`config.mk`:
```
export PLATFORM = asap7
export DESIGN_NAME = dualportram_arbiter
export DESIGN_NICKNAME = d
export VERILOG_FILES = /design/src/rtl/dualportram_arbiter.sv
export SDC_FILE = /design/constraint.sdc
export NUM_CORES = 1
export LEC_CHECK = 0
export BUFFER_PORTS_ARGS = -buffer_cell BUFx4_ASAP7_75t_R
export CORE_UTILIZATION = 39
export CORNER = TC
export CTS_CLUSTER_SIZE = 14
export DETAILED_ROUTE_END_ITERATION = 10
export HOLD_SLACK_MARGIN = 3.0
export PLACE_DENSITY = 0.81
export SLEW_MARGIN = 20
export SYNTH_ARGS = -nofsm -noshare
export SYNTH_HDL_FRONTEND = slang
export SYNTH_SLANG_ARGS = --single-unit
```
`constraint.sdc`:
```
# times in ps, capacitances in fF
create_clock -name clk -period 580 [get_ports clk]
set_clock_uncertainty 15 [all_clocks]
set_input_delay 29 -clock clk [delete_from_list [all_inputs] [get_ports clk]]
set_output_delay 29 -clock clk [all_outputs]
set_load 0.5 [all_outputs]
```
`src/rtl/dualportram_arbiter.sv`:
```
// Two-client front end for one simple dual-port RAM. The read port and the write
// port each have their own round-robin arbiter, and reads return on a 2-cycle pipeline.
module dualportram_arbiter #(
    parameter int WIDTH = 32,
    parameter int DEPTH = 10,
    parameter int WORDS = 1024
) (
    input  logic             clk,
    input  logic             reset,
    output logic [31:0]      length,

    input  logic             a_rd_req,
    input  logic [31:0]      a_raddr,
    output logic             a_rd_gnt,
    output logic [WIDTH-1:0] a_rdata,
    output logic             a_rvalid,
    input  logic             a_wr_req,
    input  logic [31:0]      a_waddr,
    input  logic [WIDTH-1:0] a_wdata,
    output logic             a_wr_gnt,

    input  logic             b_rd_req,
    input  logic [31:0]      b_raddr,
    output logic             b_rd_gnt,
    output logic [WIDTH-1:0] b_rdata,
    output logic             b_rvalid,
    input  logic             b_wr_req,
    input  logic [31:0]      b_waddr,
    input  logic [WIDTH-1:0] b_wdata,
    output logic             b_wr_gnt,

    output logic [31:0]      ram_raddress,
    output logic [31:0]      ram_waddress,
    output logic [WIDTH-1:0] ram_din,
    output logic             ram_we,
    input  logic [WIDTH-1:0] ram_dout
);

    typedef enum logic {CL_A = 1'b0, CL_B = 1'b1} client_t;

    client_t          r_rd_last;
    client_t          r_wr_last;
    logic             w_a_rd_gnt;
    logic             w_b_rd_gnt;
    logic             w_a_wr_gnt;
    logic             w_b_wr_gnt;
    logic             r_vld_p1;
    logic             r_vld_p2;
    client_t          r_own_p1;
    client_t          r_own_p2;
    logic [31:0]      r_raddr;
    logic [31:0]      r_waddr;
    logic [WIDTH-1:0] r_din;
    logic             r_we;

    // Never advertise more words than the address width can actually reach.
    assign length = (WORDS <= (1 << DEPTH)) ? 32'(WORDS) : 32'(1 << DEPTH);

    always_comb begin
        w_a_rd_gnt = 1'b0;
        w_b_rd_gnt = 1'b0;
        w_a_wr_gnt = 1'b0;
        w_b_wr_gnt = 1'b0;
        if (!reset) begin
            w_a_rd_gnt = a_rd_req && (!b_rd_req || r_rd_last == CL_B);
            w_b_rd_gnt = b_rd_req && (!a_rd_req || r_rd_last == CL_A);
            w_a_wr_gnt = a_wr_req && (!b_wr_req || r_wr_last == CL_B);
            w_b_wr_gnt = b_wr_req && (!a_wr_req || r_wr_last == CL_A);
        end
    end

    always_ff @(posedge clk or posedge reset) begin
        if (reset) begin
            r_rd_last <= CL_B;
            r_wr_last <= CL_B;
            r_raddr   <= '0;
            r_waddr   <= '0;
            r_din     <= '0;
            r_we      <= 1'b0;
            r_vld_p1  <= 1'b0;
            r_vld_p2  <= 1'b0;
            r_own_p1  <= CL_A;
            r_own_p2  <= CL_A;
        end else begin
            // Stage p1: accepted read address launched to the RAM.
            if (w_a_rd_gnt || w_b_rd_gnt) begin
                r_rd_last <= w_b_rd_gnt ? CL_B : CL_A;
                r_raddr   <= w_b_rd_gnt ? b_raddr : a_raddr;
            end
            r_vld_p1 <= w_a_rd_gnt || w_b_rd_gnt;
            r_own_p1 <= w_b_rd_gnt ? CL_B : CL_A;
            // Stage p2: RAM has registered dout for the p1 read.
            r_vld_p2 <= r_vld_p1;
            r_own_p2 <= r_own_p1;

            r_we <= w_a_wr_gnt || w_b_wr_gnt;
            if (w_a_wr_gnt || w_b_wr_gnt) begin
                r_wr_last <= w_b_wr_gnt ? CL_B : CL_A;
                r_waddr   <= w_b_wr_gnt ? b_waddr : a_waddr;
                r_din     <= w_b_wr_gnt ? b_wdata : a_wdata;
            end
        end
    end

    assign a_rd_gnt     = w_a_rd_gnt;
    assign b_rd_gnt     = w_b_rd_gnt;
    assign a_wr_gnt     = w_a_wr_gnt;
    assign b_wr_gnt     = w_b_wr_gnt;
    assign a_rvalid     = r_vld_p2 && (r_own_p2 == CL_A);
    assign b_rvalid     = r_vld_p2 && (r_own_p2 == CL_B);
    assign a_rdata      = ram_dout;
    assign b_rdata      = ram_dout;
    assign ram_raddress = r_raddr;
    assign ram_waddress = r_waddr;
    assign ram_din      = r_din;
    assign ram_we       = r_we;

endmodule
```
==> results of run 1 <==
==> power groups by stage <==
stage                     Combinational [mW]  Clock (mW)  Sequential (mW)
after floorplan                        0.117           0            0.245
after global placement                 0.201           0            0.248
after detailed placement               0.202           0            0.248
after CTS                              0.242       0.122            0.243
after global routing                   0.272       0.128            0.245
final                                  0.261       0.121            0.244
==> state kept, by name, indices dropped and copies added, names as in the netlist <==
name          flops
r_own_p1          1
r_own_p2          1
r_rd_last         1
r_vld_p1          1
r_vld_p2          1
r_wr_last         1
ram_din          32
ram_raddress     32
ram_waddress     32
ram_we            1
==> synthesized netlist by cell type, drive strengths merged <==
cell,instances
BUF,148
INV,109
DFFASRHQN,103
NAND2,98
OA211,98
OR4,96
NOR2,3
AND3,2
AO21,2
AOI21,2
OR2,2
AND2,1
TIEHI,1
TIELO,1
==> per-layer routing <==
layer / routed length (um) / part of all wire
M3: 1314 / 0.46
M4: 496 / 0.17
M2: 870 / 0.31
M5: 142 / 0.050
M6: 23 / 0.0081
M7: 0 / 0
==> logic make-up after synthesis <==
family,count (synthesis),share of synthesized area
other,2,0.001004
flip-flops,103,0.4481
buffers and inverters,257,0.1951
AO/OA/AOI/OAI,102,0.1362
AND/OR/NAND/NOR,202,0.2195
==> path summary, 6_finish.rpt <==
kind / start / end / slack, ps / cells after the start
max in group asynchronous: reset / r_rd_last / 325 / 3
setup reg to reg: r_rd_last / ram_raddress[5] / 219 / 6
hold reg to reg: r_vld_p1 / r_vld_p2 / 27 / 1
hold / removal: a_raddr[4] / ram_raddress[4] / 9 / 3
min in group asynchronous: reset / ram_waddress[4] / 26 / 2
setup / recovery: reset / b_rd_gnt / 145 / 6
==> tightest hold or removal path: cells and delay by family <==
| family | cells | cell delay [ps] |
|---|---|---|
| AOI/OAI and AO/OA | 1 | 23 |
| buffers and inverters | 1 | 20 |
| and+or+nand+nor | 1 | 17 |
==> through the flow <==
| stage | hold slack [ps] | setup WS [ps] | total power, mW | instance area [sq um] | utilization |
|---|---|---|---|---|---|
| floorplan | 19.20 | 277.3 | 0.3625 | 92.95 | - |
| global placement | 31.68 | 157.9 | 0.4487 | 115.2 | 0.5207 |
| finish | 9.388 | 145.5 | 0.6257 | 139.5 | 0.6304 |
| global route | 3.541 | 136.8 | 0.6449 | 139.5 | 0.6304 |
| detailed placement | 33.29 | 148.2 | 0.4502 | 115.2 | 0.5207 |
| CTS | -21.94 | 152.1 | 0.6066 | 133.2 | 0.6018 |
==> cell type report <==
cell class | instances | area share
clock buffers | 10 | 0.008046
flip-flops and latches | 103 | 0.2798
tie cells | 135 | 0.04232
multi-input cells | 304 | 0.2222
repair buffers | 603 | 0.3823
clock inverters | 6 | 0.007315
well taps | 110 | 0.02299
inverters | 109 | 0.03501
==> flow_summary.json, run 1 <==
{
  "outcome": "finished, final reports clean",
  "overall_global_routing_resource_usage": 0.1119,
  "critPathKind": "in -> out",
  "worst_path_top_cell_family_by_delay": "buffers and inverters",
  "finalWirelength_mm": 2.847,
  "global_route.usage.m3": 0.2142,
  "endpoint_kind": "primary output",
  "insertion_delay_ps": 67,
  "area_growth_syn_to_fin_pct": 60.14,
  "synth.yosys.seq_area_share": 0.4481,
  "drtPass1Iterations": 4,
  "grt_setup_unrepaired": "no",
  "maximum_achievable_frequency_ghz": 2.301,
  "swShare": 0.3096,
  "share_clk_of_total_power": 0.193,
  "totalNegativeSetupSlack_ps": 0,
  "critPathMaxStageDelay_ps": 67,
  "synthTopCellsByArea": "DFFASRHQNx1_ASAP7_75t_R (45%), OA211x2_ASAP7_75t_R (13%), BUFx2_ASAP7_75t_R (11%)",
  "cts-resized-gates": 0,
  "count_of_different_cell_masters_after_synthesis": 21,
  "synth_cells": 666,
  "clock-root-buffer": "BUFx4_ASAP7_75t_R",
  "worstPathRequired_ps": 536,
  "floorplan.die.height_um": 16.95,
  "crit_path_top_delay_cell": "AO21x2_ASAP7_75t_R",
  "timing.critical_path.mode_cell": "BUFx4_ASAP7_75t_R",
  "tightestPinTransition_ps": 228.6,
  "crit_arrival_ps": 391,
  "critPathBufInv": 4,
  "worst_setup_path_start_kind": "input pin",
  "ys_seq_elements": 103,
  "cts.path.max_buffers": 2,
  "power_switching_uw": 193.7,
  "hold_viol_final": 0,
  "finish.net_count": 1495,
  "final_max_slew_viol_count": 0,
  "place.gp.congestion": 0.5936,
  "grt_overflow": 0,
  "grt_max_degree": 69,
  "global_route_wire_length_before_repair_mm": 4.135,
  "first_global_vias": 8076,
  "yosys.area.top_type_share": 0.4481,
  "p_int_uw": 431.9,
  "layout-drive-gt1-share": 0.5717,
  "hold_path.class": "in -> reg",
  "clock-sinks": 103,
  "detailedRoute.firstIterationViolations": 142,
  "slew-limit-headroom": 0.2857,
  "share_seq_of_total_power": 0.390,
  "detail_route.vias_per_cell": 6.449,
  "place_inst": 1067,
  "synth_top_area_cell": "DFFASRHQNx1_ASAP7_75t_R",
  "cts_tree": "done",
  "n_antenna_cell": 0,
  "core_area_sq_um": 221.3,
  "m2_usage": 0.2366,
  "design.die.area_sq_um": 287.2,
  "std_cell_rows": 55,
  "mostFrequentLayoutCell": "BUFx4_ASAP7_75t_R",
  "finalSetupViolations": 0,
  "gr-usage-m4": 0.06132,
  "worst_ir_drop_vdd_mv": 1.602,
  "initial_core_util": 0.3937,
  "cts.reportedPaths.clkPinSlew_ps": 33,
  "leakage_power_nw": 103.8,
  "yosysWarnings": 1,
  "numCtsBuffers": 9,
  "die-width_um": 16.95,
  "avgSynthCellArea_sq_um": 0.1308,
  "multiInputGateArea_sq_um": 31.00,
  "series_of_cell_instances_along_the_critical_path": "BUFx4 > INVx6 > NAND2x1 > AO21x2 > INVx3 > BUFx4",
  "finish.cell_count_without_fillers": 1380,
  "fin_crit_sh": 0.7492,
  "ant_nets": 0,
  "worstPathMaxFanout": 46,
  "boundaryPins": 429,
  "route.detailed.wl_per_inst_um": 2.063,
  "register_area_sq_um": 39.05,
  "dp_hpwl_mm": 1.766,
  "post_synthesis_cell_area_sq_um": 87.13,
  "numPortBuffers": 300,
  "mostFrequentLayoutCells": "BUFx4_ASAP7_75t_R (309), BUFx2_ASAP7_75t_R (295), INVx1_ASAP7_75t_R (106)",
  "period_needed_ps": 434.5,
  "power.density_cell_area_nw_per_um2": 4484,
  "h-tree-depth": 3,
  "cts.repair_timing.setup_buffer_count": 0,
  "drv.max_cap_violation_count": 0,
  "cts_hold_bufs": 217,
  "drc": 0,
  "grt-busiest-layer": "M2",
  "routed-via-count": 8900,
  "fill_cells": 970,
  "power.share.combinational": 0.418
}
Note: power is estimated with default switching activity, not from simulation.
==> run 2, diff against run 1 <==
clock period = 450 ps   (was 580 ps; I/O delays follow)
==> run 2 against run 1 <==
Flip-flop and latch count stayed put. Final area down 0.18%. Combinational power is 29% higher. Critical endpoint unchanged. Critical path type is now reg -> out.
==> flow_summary.json, run 2 (synthesis gave the netlist of run 1 again) <==
{
  "outcome": "finished, final reports clean",
  "endpoint_of_the_worst_hold_timing_path": "r_rd_last",
  "worstHoldPathCells": 5,
  "worstPathRequired_ps": 413,
  "route.detailed.wl_per_inst_um": 2.069,
  "global_route_wire_length_before_repair_mm": 4.139,
  "cts.path.max_buffers": 2,
  "insertion_delay_ps": 67,
  "series_of_cell_instances_along_the_critical_path": "INVx1 > AO21x2 > INVx3 > BUFx4",
  "crit_path_top_delay_cell": "DFFASRHQNx1_ASAP7_75t_R",
  "fill_cells": 947,
  "mostFrequentLayoutCells": "BUFx4_ASAP7_75t_R (309), BUFx2_ASAP7_75t_R (301), INVx1_ASAP7_75t_R (106)",
  "totalNegativeSetupSlack_ps": 0,
  "slew-limit-headroom": 0.3471,
  "core_area_sq_um": 221.3,
  "endpoint_kind": "primary output",
  "cts.reportedPaths.clkPinSlew_ps": 31,
  "worstPathMaxFanout": 34,
  "p_total_uw": 802.0,
  "h-tree-depth": 3,
  "hold_path.class": "in -> reg",
  "hold_viol_final": 0,
  "period_needed_ps": 394.0,
  "min_from": "a_rd_req",
  "die-width_um": 16.95,
  "finish.cell_count_without_fillers": 1386,
  "overall_global_routing_resource_usage": 0.1123,
  "detail_route.vias_per_cell": 6.419,
  "rr_startpoint": "r_rd_last",
  "ant_nets": 0,
  "place_inst": 1070,
  "first_global_vias": 8100,
  "layout-drive-gt1-share": 0.5737,
  "grt_max_degree": 99,
  "detailedRoute.firstIterationViolations": 162,
  "finalSetupViolations": 0,
  "initial_core_util": 0.3937,
  "final_max_slew_viol_count": 0,
  "floorplan.die.height_um": 16.95,
  "cts.repair_timing.setup_buffer_count": 0,
  "cts_tree": "done",
  "finalWirelength_mm": 2.867,
  "finish.net_count": 1502,
  "maximum_achievable_frequency_ghz": 2.538,
  "design.die.area_sq_um": 287.2,
  "ff2ff_path_depth": 6,
  "grt_setup_unrepaired": "no",
  "worst_ir_drop_vdd_mv": 1.923,
  "critPathMaxStageDelay_ps": 70,
  "crit_arrival_ps": 356,
  "reg2reg_slack_ps": 80,
  "numCtsBuffers": 9,
  "clock-sinks": 103,
  "grt_overflow": 0,
  "drv.max_cap_violation_count": 0,
  "finalWorstSetupSlack_ps": 56.03,
  "tightestPinTransition_ps": 208.9,
  "routed-via-count": 8897,
  "place_ws_ps": 84.58,
  "dp_hpwl_mm": 1.779,
  "power.density_cell_area_nw_per_um2": 5758,
  "place.gp.congestion": 0.5821,
  "fin_crit_sh": 0.8755,
  "area_growth_syn_to_fin_pct": 59.86,
  "drtPass1Iterations": 4,
  "leakage_power_nw": 103.5,
  "numPortBuffers": 300,
  "boundaryPins": 429,
  "final.hold.worst_slack_ps": 8.429,
  "clock-root-buffer": "BUFx4_ASAP7_75t_R",
  "std_cell_rows": 55,
  "regToRegEndpoint": "ram_raddress[24]",
  "n_antenna_cell": 0,
  "worst_setup_path_start_kind": "flip-flop",
  "drc": 0,
  "mostFrequentLayoutCell": "BUFx4_ASAP7_75t_R",
  "critPathKind": "reg -> out"
}
[run 2: worst max-delay path, delay by kind of cell, from the launching register on]
kind	cells	cell delay, ps
buffers and inverters	3	137
flip-flops	1	70
AO/OA/AOI/OAI	1	68
[run 2: cell type report]
| cell class | count | area, sq um | share of cell area |
|---|---|---|---|
| Clock inverter | 4 | 0.3353 | 0.002408 |
| Tie cell | 135 | 5.905 | 0.04239 |
| Inverter | 109 | 4.884 | 0.03507 |
| Clock buffer | 11 | 1.327 | 0.009526 |
| Tap cell | 110 | 3.208 | 0.02303 |
| Sequential cell | 103 | 39.05 | 0.2803 |
| Timing Repair Buffer | 610 | 53.58 | 0.3847 |
| Multi-Input combinational cell | 304 | 31.00 | 0.2225 |
[run 2: where the power goes]
group,switching [mW],total (mW),internal (mW)
registers,0.0318,0.314,0.282
clock network,0.0914,0.151,0.0592
logic,0.117,0.337,0.220
[run 2: metrics by stage]
step | area [sq um] | util
finish | 139.3 | 0.6293
global route | 139.3 | 0.6293
CTS | 133.2 | 0.6020
detailed placement | 115.7 | 0.5227
global placement | 115.7 | 0.5227
floorplan | 92.95 | -
[run 2: how the worst max path moves through the flow]
stage / start / to / cells past startpoint
5_1_grt: r_rd_last / b_rd_gnt / 4
2_1_floorplan: reset / ram_din[10] / 9
6_report: r_rd_last / b_rd_gnt / 4
3_3_place_gp: reset / ram_raddress[30] / 7
3_5_place_dp: reset / ram_raddress[29] / 7
4_1_cts: r_rd_last / b_rd_gnt / 4
[run 2: what timing repair did]
action | CTS | global route
gates resized for setup | 0 | 0
hold buffers | 218 | 83
endpoints found under the hold margin | 148 | 29
[run 2: routing by layer]
metal  vias to the layer above  wire, um  track usage
M4                         196       508      0.06517
M6                           0        23     0.009683
M5                          59       151      0.03803
M1                        3212         -            -
M2                        4527       847       0.2299
M7                           -         0            0
M3                         903      1336       0.2161
==> run 3, diff against run 2 <==
BUFFER_PORTS_ARGS = -buffer_cell BUFx2_ASAP7_75t_R   (was -buffer_cell BUFx4_ASAP7_75t_R)
==> run 3 against run 2 <==
Non-clock buffer count rose by 12. Routed wire length fell by 0.63%. Total power fell by 4.9%. Via count rose by 1.5%. Sequential share of layout area rose by 1.7 points. Largest cell class unchanged. Global-route usage fell by 0.29 points. Worst hold slack got worse by 1.3 ps.
==> flow_summary.json, run 3 (synthesis gave the netlist of run 1 again) <==
{
  "outcome": "finished, final reports clean",
  "n_antenna_cell": 0,
  "period_needed_ps": 380.0,
  "route.layer.m2.wl_um": 808,
  "route.detailed.wl_per_inst_um": 2.038,
  "timing.critical_path.depth": 4,
  "critPathCapture": "b_rd_gnt",
  "maximum_achievable_frequency_ghz": 2.632,
  "clock-sinks": 103,
  "rr_startpoint": "r_rd_last",
  "floorplan.die.height_um": 16.95,
  "critPathMaxStageDelay_ps": 72,
  "drtPass1Iterations": 4,
  "overall_global_routing_resource_usage": 0.1094,
  "critPathKind": "reg -> out",
  "worst_setup_path_start_kind": "flip-flop",
  "layout-drive-gt1-share": 0.5776,
  "numCtsBuffers": 9,
  "die-width_um": 16.95,
  "boundaryPins": 429,
  "drv.max_cap_violation_count": 0,
  "regToRegEndpoint": "ram_raddress[14]",
  "hold_path.class": "in -> reg",
  "cts.reportedPaths.clkPinSlew_ps": 32,
  "detailedRoute.firstIterationViolations": 184,
  "wl_m4_um": 527,
  "top_layer_used_by_detailed_routing": "M6",
  "place_ws_ps": 88.73,
  "totalNegativeSetupSlack_ps": 0,
  "global_route_wire_length_before_repair_mm": 4.039,
  "final_max_slew_viol_count": 0,
  "cts-resized-gates": 0,
  "cts_tree": "done",
  "endpoint_kind": "primary output",
  "finalSetupViolations": 0,
  "insertion_delay_ps": 66,
  "crit_path_top_delay_cell": "AO21x2_ASAP7_75t_R",
  "fin_util": 0.5934,
  "slew-limit-headroom": 0.3356,
  "grt_max_degree": 99,
  "critPathLaunch": "r_rd_last",
  "design.die.area_sq_um": 287.2,
  "worstPathMaxFanout": 34,
  "placed_area_sq_um": 106.8,
  "grt_setup_unrepaired": "no",
  "leakage_power_nw": 88.58,
  "core_area_sq_um": 221.3,
  "finalWirelength_mm": 2.849,
  "power.density_cell_area_nw_per_um2": 5808,
  "worstPathRequired_ps": 413,
  "cts.path.max_buffers": 2,
  "h-tree-depth": 3,
  "worst_ir_drop_vdd_mv": 1.861,
  "initial_core_util": 0.3937,
  "routed-via-count": 9029,
  "critPathBufInv": 3,
  "fin_crit_sh": 0.8445,
  "clock-root-buffer": "BUFx4_ASAP7_75t_R",
  "finalWorstSetupSlack_ps": 69.99,
  "dr_wl_m3_mm": 1.321,
  "area_growth_syn_to_fin_pct": 50.74,
  "ff2ff_path_depth": 6,
  "detail_route.vias_per_cell": 6.459,
  "place.gp.congestion": 0.5951,
  "series_of_cell_instances_along_the_critical_path": "INVx1 > AO21x2 > INVx3 > BUFx2",
  "crit_arrival_ps": 343,
  "first_global_vias": 8064,
  "std_cell_rows": 55,
  "reg2reg_slack_ps": 89,
  "final_area_sq_um": 131.3,
  "ant_nets": 0,
  "worst_path_top_cell_family_by_delay": "buffers and inverters",
  "mostFrequentLayoutCells": "BUFx2_ASAP7_75t_R (614), INVx1_ASAP7_75t_R (106), TIEHIx1_ASAP7_75t_R (104)",
  "mostFrequentLayoutCell": "BUFx2_ASAP7_75t_R",
  "dp_hpwl_mm": 1.709,
  "tightestPinTransition_ps": 212.6,
  "hold_viol_final": 0,
  "drc": 0,
  "finish.net_count": 1514,
  "grt_overflow": 0,
  "numPortBuffers": 300
}
==> run 3: cell types whose count changed in the layout (fill, tap and decap cells not counted), sizes merged <==
cell,previous run,this run
BUF,621,633
==> run 3: how the worst min path moves through the flow <==
stage	startpoint	to	slack, ps	cells after the start
after floorplan	b_wr_req	r_wr_last	13	2
after global placement	ram_dout[10]	a_rdata[10]	30	0
after detailed placement	ram_dout[10]	a_rdata[10]	30	0
after CTS	b_raddr[16]	ram_raddress[16]	-34	2
after global routing	a_wdata[3]	ram_din[3]	3	4
final	a_rd_req	r_rd_last	7	5
==> run 3: worst register-to-register path: stages (launching register included) <==
cell                     delay [ps]
DFFASRHQNx1_ASAP7_75t_R          70
INVx1_ASAP7_75t_R                21
AO21x2_ASAP7_75t_R               72
INVx3_ASAP7_75t_R                67
OR4x1_ASAP7_75t_R                57
OA211x2_ASAP7_75t_R              38
BUFx2_ASAP7_75t_R                20
==> run 3: power by group <==
part / switching [mW] / internal (mW)
combinational: 0.118 / 0.179
clock: 0.0925 / 0.0593
sequential: 0.0321 / 0.282
total: 0.242 / 0.521
==> run 3: metal layers <==
metal,up-vias,global-route usage
M1,3236,-
M2,4574,0.2212
M3,953,0.2085
M4,204,0.06614
M5,62,0.03974
M6,0,0.009683
M7,-,0
==> run 3: layout make-up <==
type	instances	area, sq um
fillers	976	89.99
tie cells	135	5.905
clock buffers	11	1.327
inverters	109	4.884
clock inverters	4	0.3353
well taps	110	3.208
multi-input cells	304	31.00
flip-flops and latches	103	39.05
repair buffers	622	45.64
==> run 3: timing repair <==
item	CTS	global route
hold buffers	220	94
setup buffers	0	0
endpoints found under the hold margin	151	39
==> run 3: metrics by stage <==
stage	power, mW	instances	hold slack (ps)
floorplan	0.4672	799	12.70
finish	0.7628	1398	7.092
detailed placement	0.5376	1069	30.02
CTS	0.7357	1304	-33.91
global route	0.7865	1398	2.981
global placement	0.5354	1069	30.02
